### config.mk
export PLATFORM = ihp-sg13g2
export DESIGN_NAME = addition_multiply
export DESIGN_NICKNAME = d
export VERILOG_FILES = /design/src/rtl/calc_pkg.sv /design/src/rtl/seq_mult_core.sv /design/src/rtl/addition_multiply.sv
export SDC_FILE = /design/constraint.sdc
export NUM_CORES = 1
export LEC_CHECK = 0
export ABC_AREA = 1
export BUFFER_PORTS_ARGS = -buffer_cell sg13g2_buf_1
export CORE_MARGIN = 22
export CORE_UTILIZATION = 40
export CTS_CLUSTER_SIZE = 8
export DETAILED_ROUTE_END_ITERATION = 10
export PLACE_DENSITY_LB_ADDON = 0.1
export SLEW_MARGIN = 20
export SYNTH_ARGS = -nofsm -noshare
export SYNTH_HDL_FRONTEND = slang
export SYNTH_HIERARCHICAL = 1
export SYNTH_SLANG_ARGS = --single-unit
### constraint.sdc
create_clock -name clk -period 6.23 [get_ports clk]
set_input_delay 0.3115 -clock clk [delete_from_list [all_inputs] [get_ports clk]]
set_output_delay 0.3115 -clock clk [all_outputs]
set_load 0.05 [all_outputs]
### src/rtl/calc_pkg.sv
// calc_pkg: shared definitions for the 16-bit signed calculator back-end.
// Holds the default operand width, the multiply FSM state type and the
// iteration-counter width used by the sequential multiplier.
package calc_pkg;

  localparam int DEFAULT_WIDTH = 16;

  // Counter must be able to hold the value WIDTH, hence WIDTH+1 codes.
  localparam int CNT_W = $clog2(DEFAULT_WIDTH + 1);

  typedef enum logic {
    IDLE = 1'b0,
    RUN  = 1'b1
  } mult_state_t;

  // Counter width for a non-default WIDTH.
  function automatic int cnt_width(input int w);
    return $clog2(w + 1);
  endfunction

endpackage

### src/rtl/seq_mult_core.sv
// seq_mult_core: iterative signed shift-and-add multiplier.
// Operands are converted to magnitudes, multiplied over WIDTH cycles, and the
// sign is applied on the final iteration together with overflow detection.
// Ports:
//   clk, nRST            clock (rising edge), async active-low reset
//   mul_in1, mul_in2     signed multiplicand / multiplier
//   mul_start            start request, accepted only in IDLE
//   mul_out              low WIDTH bits of the signed product (held)
//   mul_finish           one-cycle result-valid pulse
//   mul_ovf              product does not fit in WIDTH signed bits (held)
//   mul_busy             multiply in progress
module seq_mult_core
  import calc_pkg::*;
#(
  parameter int WIDTH = DEFAULT_WIDTH
) (
  input  logic             clk,
  input  logic             nRST,
  input  logic [WIDTH-1:0] mul_in1,
  input  logic [WIDTH-1:0] mul_in2,
  input  logic             mul_start,
  output logic [WIDTH-1:0] mul_out,
  output logic             mul_finish,
  output logic             mul_ovf,
  output logic             mul_busy
);

  localparam int CW = (WIDTH == DEFAULT_WIDTH) ? CNT_W : cnt_width(WIDTH);
  localparam int PW = 2 * WIDTH;

  mult_state_t      state_q, state_d;
  logic [PW-1:0]    mcand_q, mcand_d;
  logic [PW-1:0]    acc_q, acc_d;
  logic [WIDTH-1:0] mplier_q, mplier_d;
  logic [WIDTH-1:0] out_q, out_d;
  logic [CW-1:0]    cnt_q, cnt_d;
  logic             sign_q, sign_d;
  logic             ovf_q, ovf_d;
  logic             finish_q, finish_d;
  logic             busy_q, busy_d;

  logic [WIDTH-1:0] abs1, abs2;
  logic [PW-1:0]    acc_step;
  logic [PW-1:0]    prod;

  // Magnitudes as unsigned values; the most negative input maps to 2^(WIDTH-1).
  assign abs1 = mul_in1[WIDTH-1] ? (WIDTH'(0) - mul_in1) : mul_in1;
  assign abs2 = mul_in2[WIDTH-1] ? (WIDTH'(0) - mul_in2) : mul_in2;

  always_ff @(posedge clk or negedge nRST) begin
    if (!nRST) begin
      state_q  <= IDLE;
      mcand_q  <= '0;
      acc_q    <= '0;
      mplier_q <= '0;
      out_q    <= '0;
      cnt_q    <= '0;
      sign_q   <= 1'b0;
      ovf_q    <= 1'b0;
      finish_q <= 1'b0;
      busy_q   <= 1'b0;
    end else begin
      state_q  <= state_d;
      mcand_q  <= mcand_d;
      acc_q    <= acc_d;
      mplier_q <= mplier_d;
      out_q    <= out_d;
      cnt_q    <= cnt_d;
      sign_q   <= sign_d;
      ovf_q    <= ovf_d;
      finish_q <= finish_d;
      busy_q   <= busy_d;
    end
  end

  always_comb begin
    state_d  = state_q;
    mcand_d  = mcand_q;
    acc_d    = acc_q;
    mplier_d = mplier_q;
    out_d    = out_q;
    cnt_d    = cnt_q;
    sign_d   = sign_q;
    ovf_d    = ovf_q;
    finish_d = 1'b0;
    busy_d   = busy_q;
    prod     = '0;
    acc_step = acc_q + (mplier_q[0] ? mcand_q : '0);

    case (state_q)
      IDLE: begin
        if (mul_start) begin
          mcand_d  = {{WIDTH{1'b0}}, abs1};
          mplier_d = abs2;
          sign_d   = mul_in1[WIDTH-1] ^ mul_in2[WIDTH-1];
          acc_d    = '0;
          cnt_d    = '0;
          busy_d   = 1'b1;
          state_d  = RUN;
        end
      end
      RUN: begin
        acc_d    = acc_step;
        mcand_d  = mcand_q << 1;
        mplier_d = mplier_q >> 1;
        cnt_d    = cnt_q + CW'(1);
        // Last iteration: apply sign and publish the result in the same edge.
        if (cnt_q == CW'(WIDTH - 1)) begin
          prod     = sign_q ? (PW'(0) - acc_step) : acc_step;
          out_d    = prod[WIDTH-1:0];
          // Fits in WIDTH signed bits only if the upper bits are a sign extension.
          ovf_d    = !((&prod[PW-1:WIDTH-1]) || !(|prod[PW-1:WIDTH-1]));
          finish_d = 1'b1;
          busy_d   = 1'b0;
          state_d  = IDLE;
        end
      end
      default: state_d = IDLE;
    endcase
  end

  assign mul_out    = out_q;
  assign mul_finish = finish_q;
  assign mul_ovf    = ovf_q;
  assign mul_busy   = busy_q;

endmodule

### src/rtl/addition_multiply.sv
// addition_multiply: arithmetic back-end of the 16-bit signed calculator.
// A single-cycle add/subtract path and an iterative multiply path, each with
// its own start/finish handshake and held result registers.
// Ports:
//   clk, nRST                 clock (rising edge), async active-low reset
//   add_in1, add_in2, sub     add/sub operands, 0 = A+B, 1 = A-B
//   add_start                 sample add operands this edge
//   add_out, add_finish, add_ovf  registered result, valid pulse, signed overflow
//   mul_in1, mul_in2, mul_start   multiply operands and start
//   mul_out, mul_finish, mul_ovf, mul_busy  multiply result and status
module addition_multiply
  import calc_pkg::*;
#(
  parameter int WIDTH = DEFAULT_WIDTH
) (
  input  logic             clk,
  input  logic             nRST,
  input  logic [WIDTH-1:0] add_in1,
  input  logic [WIDTH-1:0] add_in2,
  input  logic             sub,
  input  logic             add_start,
  output logic [WIDTH-1:0] add_out,
  output logic             add_finish,
  output logic             add_ovf,
  input  logic [WIDTH-1:0] mul_in1,
  input  logic [WIDTH-1:0] mul_in2,
  input  logic             mul_start,
  output logic [WIDTH-1:0] mul_out,
  output logic             mul_finish,
  output logic             mul_ovf,
  output logic             mul_busy
);

  logic [WIDTH-1:0] add_out_q, add_out_d;
  logic             add_ovf_q, add_ovf_d;
  logic             add_finish_q, add_finish_d;
  logic [WIDTH-1:0] b_eff;
  logic [WIDTH-1:0] sum;

  // Subtraction as A + ~B + 1; the effective B sign is B's msb flipped by sub.
  assign b_eff = sub ? ~add_in2 : add_in2;
  assign sum   = add_in1 + b_eff + WIDTH'(sub);

  always_comb begin
    add_out_d    = add_out_q;
    add_ovf_d    = add_ovf_q;
    add_finish_d = 1'b0;
    if (add_start) begin
      add_out_d    = sum;
      add_ovf_d    = (add_in1[WIDTH-1] == (add_in2[WIDTH-1] ^ sub)) &&
                     (sum[WIDTH-1] != add_in1[WIDTH-1]);
      add_finish_d = 1'b1;
    end
  end

  always_ff @(posedge clk or negedge nRST) begin
    if (!nRST) begin
      add_out_q    <= '0;
      add_ovf_q    <= 1'b0;
      add_finish_q <= 1'b0;
    end else begin
      add_out_q    <= add_out_d;
      add_ovf_q    <= add_ovf_d;
      add_finish_q <= add_finish_d;
    end
  end

  assign add_out    = add_out_q;
  assign add_ovf    = add_ovf_q;
  assign add_finish = add_finish_q;

  seq_mult_core #(.WIDTH(WIDTH)) u_mult (
    .clk        (clk),
    .nRST       (nRST),
    .mul_in1    (mul_in1),
    .mul_in2    (mul_in2),
    .mul_start  (mul_start),
    .mul_out    (mul_out),
    .mul_finish (mul_finish),
    .mul_ovf    (mul_ovf),
    .mul_busy   (mul_busy)
  );

endmodule

Yosys cells after proc, flatten, opt, wreduce, memory -nomap -nowiden

Cells that the tools add are included.

Word-level logic and storage cells: 60
Output and inout port bits: 37
Bits in registers: 124

Eq/ne operators: 5
Add/subtract/negate cells: 7
Muxes and demuxes: 22
Bitwise operators: 4
Reduce and logical (&&, ||, !) cells: 9

Operators by type and width:

| kind                                                                | count |
|---|---|
| 32-bit 2-to-1 mux                                                   | 4 |
| 32-bit one-hot mux with 2 select lines                              | 2 |
| 16-bit 2-to-1 mux                                                   | 4 |
| 32-bit adder                                                        | 1 |
| 16-bit one-hot mux with 2 select lines                              | 1 |
| 1-bit by 16-bit subtractor with 16-bit output, first input constant | 2 |
| 1-bit by 32-bit subtractor with 32-bit output, first input constant | 1 |
| 17-bit AND reduction                                                | 1 |
| 17-bit OR reduction                                                 | 1 |
| 16-bit by 1-bit adder with 16-bit output                            | 1 |
| 16-bit adder                                                        | 1 |
| 16-bit inverter                                                     | 1 |
| 5-bit one-hot mux with 2 select lines                               | 1 |
| 1-bit 2-to-1 mux                                                    | 7 |
| 2-bit AND reduction                                                 | 3 |
| 5-bit by 1-bit adder with 5-bit output, second input constant       | 1 |
| 5-bit by 4-bit == test with 1-bit output, second input constant     | 1 |
| 5-bit 2-to-1 mux                                                    | 1 |
| 2-bit != test, second input constant                                | 2 |
| 1-bit one-hot mux with 2 select lines                               | 2 |
| 1-bit logical NOT                                                   | 2 |
| 1-bit XOR                                                           | 2 |
| 1-bit == test                                                       | 1 |
| 1-bit logical AND                                                   | 1 |
| other kinds (3)                                                     | 3 |

Depth between registers and ports, before layout

Depth in word-level cells: 8
Mapped depth: 43
Gate-level depth less buffers: 41

Cells and area by module

The synthesis kept the hierarchy.

Modules (own cells, without submodules):

| module            | times used | area an instance (um^2) | cells each |
|---|---|---|---|
| seq_mult_core     | 1          | 13381.9                 | 1059 |
| addition_multiply | 1          | 2560.1                  | 203 |

Least setup slack after synthesis

No wires, ideal clock.

Path kind: reg2reg
From: register u_mult.mplier_q[0]
To: register u_mult.ovf_q, in the netlist u_mult/mul_ovf
Arrival time: 3.111 ns
Buffers on the path: 1
Stages on the path, launching flop included: 39
Library setup time: 0.119 ns
Slack: 3.000 ns
Cells stage by stage: dfrbpq_1 > buf_8 > nand3_1 > o21ai_1 > nand2_2 > nand2_1 > xor2_1 > nand2_2 > nand2b_2 > nor2_2 > nand2_2 > nand2b_1 > nor2_2 > nand2_2 > nor2_2 > nand2_2 > nor2_2 > nand2_2 > (+3 left out) > nand2_2 > nor2_2 > nand2_2 > nor2_2 > nand2_2 > nand2_2 > nand2_2 > nor2_2 > nand3_1 > nor2_2 > nand2_2 > nor2_2 > xnor2_1 > nand2_2 > nor2_2 > nand2_2 > nand3_1 > nand2_2

Longest elaborated chain between the ends: 8
Elaborated cells between the ends (all ways): 9
Those cells by class: add/sub: 2; mux: 2; reduce/logical: 5

Ends and longest elaborated chain:

| what                                          | line                 | source |
|---|---|---|
| from (decl)                                   | seq_mult_core.sv:34  | `logic [WIDTH-1:0] mplier_q, mplier_d;` |
| from (signal assigned)                        | seq_mult_core.sv:66  | `mplier_q <= mplier_d;` |
| 32-bit 2-to-1 mux (*)                         | seq_mult_core.sv:88  | `acc_step = acc_q + (mplier_q[0] ? mcand_q : '0);` |
| 32-bit adder (*)                              | seq_mult_core.sv:88  |  |
| 1-bit by 32-bit subtractor with 32-bit output | seq_mult_core.sv:109 | `prod = sign_q ? (PW'(0) - acc_step) : acc_step;` |
| 32-bit 2-to-1 mux (*)                         | seq_mult_core.sv:109 |  |
| 17-bit OR reduction                           | seq_mult_core.sv:112 | `ovf_d = !((&prod[PW-1:WIDTH-1]) \|\| !(\|prod[PW-1:WIDTH-1]));` |
| 1-bit logical NOT                             | seq_mult_core.sv:112 |  |
| 1-bit logical OR (*)                          | seq_mult_core.sv:112 |  |
| 1-bit logical NOT (*)                         | seq_mult_core.sv:112 |  |
| to (signal assigned)                          | seq_mult_core.sv:70  | `ovf_q <= ovf_d;` |
| to (decl)                                     | seq_mult_core.sv:38  | `logic ovf_q, ovf_d;` |

Every way passes the cells marked *; elsewhere a longest branch is shown, timed or not.
A chain may end at the register's enable or synchronous reset.

Worst setup path after layout

Ends and elaborated chain as after synthesis.

==> out/metrics.csv <==
stage;metric;value;unit
outcome;status;complete, but fails checks;
outcome;failed_checks;fanout limit;
synthesis;synthTopCellsByCount;nand2_1, nor2_1, inv_1, dfrbpq_1, o21ai_1;
grt;grt_max_degree;17;
route;vias;8148;
timing;drv_slew;0;
clock_network;clk_pin_slew;0.02;ns
clock_network;root_buffer;buf_8;
die;io_pins;106;
synthesis;synth-seq-cells;124;
route;wl_metal4;427;um
clock_network;postCtsSetupBuffers;0;
worst_setup_path;cpMostUsedCell;nand2_2;
timing;slew_headroom;0.894;
route;dr.pass1.iters;4;
grt;grt_pass1_vias;8492;
die;coreArea;39200;um2
timing;rsz0062_at_grt;false;
grt;grt_usage;0.0734;
synthesis;synth_ff_type;dfrbpq_1;
die;chipWidth;244;um
grt;grt-ovfl-total;0;
die;tapCellCount;0;
worst_setup_path;critPathBufInv;1;
synthesis;syn_inst;1262;
finish;drive_above_1_share;0.0822;
route;wl_metal2;17.0;mm
pwr;ir_worst_vdd;5.10;mV
grt;metal2_usage;0.181;
grt;grt_pass1_wl;51.8;mm
die;core.rowCount;52;
finish;nNetsFinal;1515;
finish;design_area;18400;um2
timing;drv_fanout;1;
clock_network;cts_resized;0;
route;routed-wl-metal3;14.0;mm
route;drtIter0Drc;355;
finish;syn_to_final_growth;15.2;%
placed_design;numPortBuffers;105;
finish;antenna_cells;0;
worst_setup_path;critical-path-top-delay-family;simple AND/OR/NAND/NOR gates;
timing;fin_skew;0.0151;ns
route;wl;31.5;mm
placed_design;globalplace.congestion;0.532;
timing;tightest_slew;0.265;ns
worst_setup_path;crit_type;reg2reg;
timing;tns;0;ns
die;initial_core_util;0.407;
placed_design;hpwl;25.3;mm
worst_setup_path;crit_path_max_fanout;8;
clock_network;cts-hold-fix-buffers;0;
route;drc;0;
die;die_area;59400;um2
min_path;hp-class;in2reg;
finish;fin_util;0.469;
worst_setup_path;critPathCaptureType;flip-flop;
clock_network;clock_sinks;124;
timing;finalSetupViolCount;0;
flow_run;max-cap-violations;0;
timing;fin_crit_sh;0.605;
worst_setup_path;cpPeakStageDelay;0.26;ns
synthesis;yosysTopAreaCell;dfrbpq_1;
clock_network;numCtsBuffers;49;
worst_setup_path;crit_slowest_cell;dfrbpq_1;
grt;metal4_usage;0;
timing;fin_crit;3.77;ns
clock_network;clock_path_buffers;3;
placed_design;postPlaceCellArea;16800;um2
worst_setup_path;arrival;4.03;ns
route;final_antenna_net_count;0;
synthesis;yosysSeqAreaShare;0.381;
grt;gr-usage-metal3;0.119;
die;die_y;244;um
worst_setup_path;startpoint_type;flip-flop;
worst_setup_path;crit_required;6.49;ns
pwr;p_per_area;226;nW/um2
grt;grt.busiest_layer;Metal2;
pwr;p_leak;1370;nW
synthesis;synth_top_area_frac;0.381;
synthesis;ys_top_cells_by_area;dfrbpq_1, nand2_1, nor2_1;
timing;timing_hold_violations_final;0;
clock_network;clock_latency;0.38;ns
route;vias_per_cell;5.63;
clock_network;h-tree-depth;5;
synthesis;yosys.cell_types.count;30;
route;detail_route.wl_per_cell;21.7;um
synthesis;ys_warn_count;4;
grt;antenna_found_initial;0;
synthesis;syn_nets;1331;
synthesis;avgSynthCellArea;12.6;um2
synthesis;yosysMostFrequentCell;nand2_1;
clock_network;cts_tree;built;
synthesis;synth_area;15900;um2
timing;fmax;265;MHz
[cell usage in the layout, fill, tap and decap left out, types with 14 or more instances in the layout]
master	synthesis	final
a21oi_1	81	81
a22oi_1	30	30
and3_1	14	14
buf_1	38	178
buf_16	1	16
buf_8	1	33
dfrbpq_1	124	124
inv_1	135	139
nand2_1	282	282
nand2_2	52	52
nand2b_1	18	18
nand3_1	81	81
nor2_1	138	138
nor2_2	14	14
nor2b_1	20	20
nor3_1	15	15
o21ai_1	99	99
xnor2_1	57	57
xor2_1	41	41
[sequential cells by signal, indices dropped and copies added, names as in the netlist]
| signal | flops |
|---|---|
| add_finish | 1 |
| add_out | 16 |
| add_ovf | 1 |
| u_mult/acc_q | 32 |
| u_mult/cnt_q | 5 |
| u_mult/mcand_q | 32 |
| u_mult/mplier_q | 16 |
| u_mult/mul_busy | 1 |
| u_mult/mul_finish | 1 |
| u_mult/mul_out | 16 |
| u_mult/mul_ovf | 1 |
| u_mult/sign_q | 1 |
| u_mult/state_q | 1 |
[power by group]
group          internal (W)  total, W  switching (W)
clock              0.000762   0.00107       0.000308
combinational      0.000486   0.00144       0.000956
sequential          0.00152   0.00165       0.000126
total               0.00277   0.00416        0.00139
[path summary, 6_finish.rpt]
| check | startpoint | end | slack [ns] | depth (start not counted) |
|---|---|---|---|---|
| max reg2reg | u_mult/mplier_q[0]$_DFFE_PN0P_ | u_mult/mul_ovf$_DFFE_PN0P_ | 2.46 | 39 |
| min reg2reg | add_out[14]$_DFFE_PN0P_ | add_out[14]$_DFFE_PN0P_ | 0.29 | 2 |
| max | u_mult/mplier_q[0]$_DFFE_PN0P_ | u_mult/mul_ovf$_DFFE_PN0P_ | 2.46 | 39 |
| min | add_start | add_finish$_DFF_PN0_ | 0.11 | 1 |
| min in group asynchronous | nRST | add_out[10]$_DFFE_PN0P_ | 0.27 | 1 |
| max in group asynchronous | nRST | u_mult/acc_q[6]$_DFFE_PN0P_ | 5.11 | 4 |
[metal layers]
layer   vias up  part of all wire
Metal1     4508                 -
Metal2     3575              0.54
Metal3       65              0.44
Metal4        0             0.014
Metal5        -                 0
[through the flow]
stage	total power [W]	worst slack [ns]	std cells	hold slack (ns)
4_1_cts	0.00419	2.44	1448	0.0876
5_1_grt	0.00444	1.96	1448	0.101
3_3_place_gp	0.00310	2.58	1395	0.279
6_report	0.00416	2.46	1448	0.106
2_1_floorplan	0.00275	3.00	1262	0.267
3_5_place_dp	0.00311	2.47	1395	0.285
[worst reg2reg max path: cells and delay by family, from the launching register on]
kind | cells | stage delay [ns]
AO/OA/AOI/OAI | 2 | 0.27
XOR/XNOR | 1 | 0.20
buffers and inverters | 1 | 0.19
flip-flops | 1 | 0.26
AND/OR/NAND/NOR | 35 | 2.70
[logic make-up after synthesis]
| logic type | synth area share |
|---|---|
| xor+xnor | 0.0892 |
| buf+inv | 0.0714 |
| compound gates | 0.128 |
| flops | 0.381 |
| simple gates | 0.330 |
[area by class of cell]
type / instances / area [um2]
clock inverter: 4 / 21.8
fill: 2497 / 20800
inverter: 136 / 742
sequential: 124 / 6070
multi-input combinational: 957 / 8730
clock buffer: 49 / 1500
timing repair buffer: 178 / 1290
Note: power is estimated with default switching activity, not from simulation.
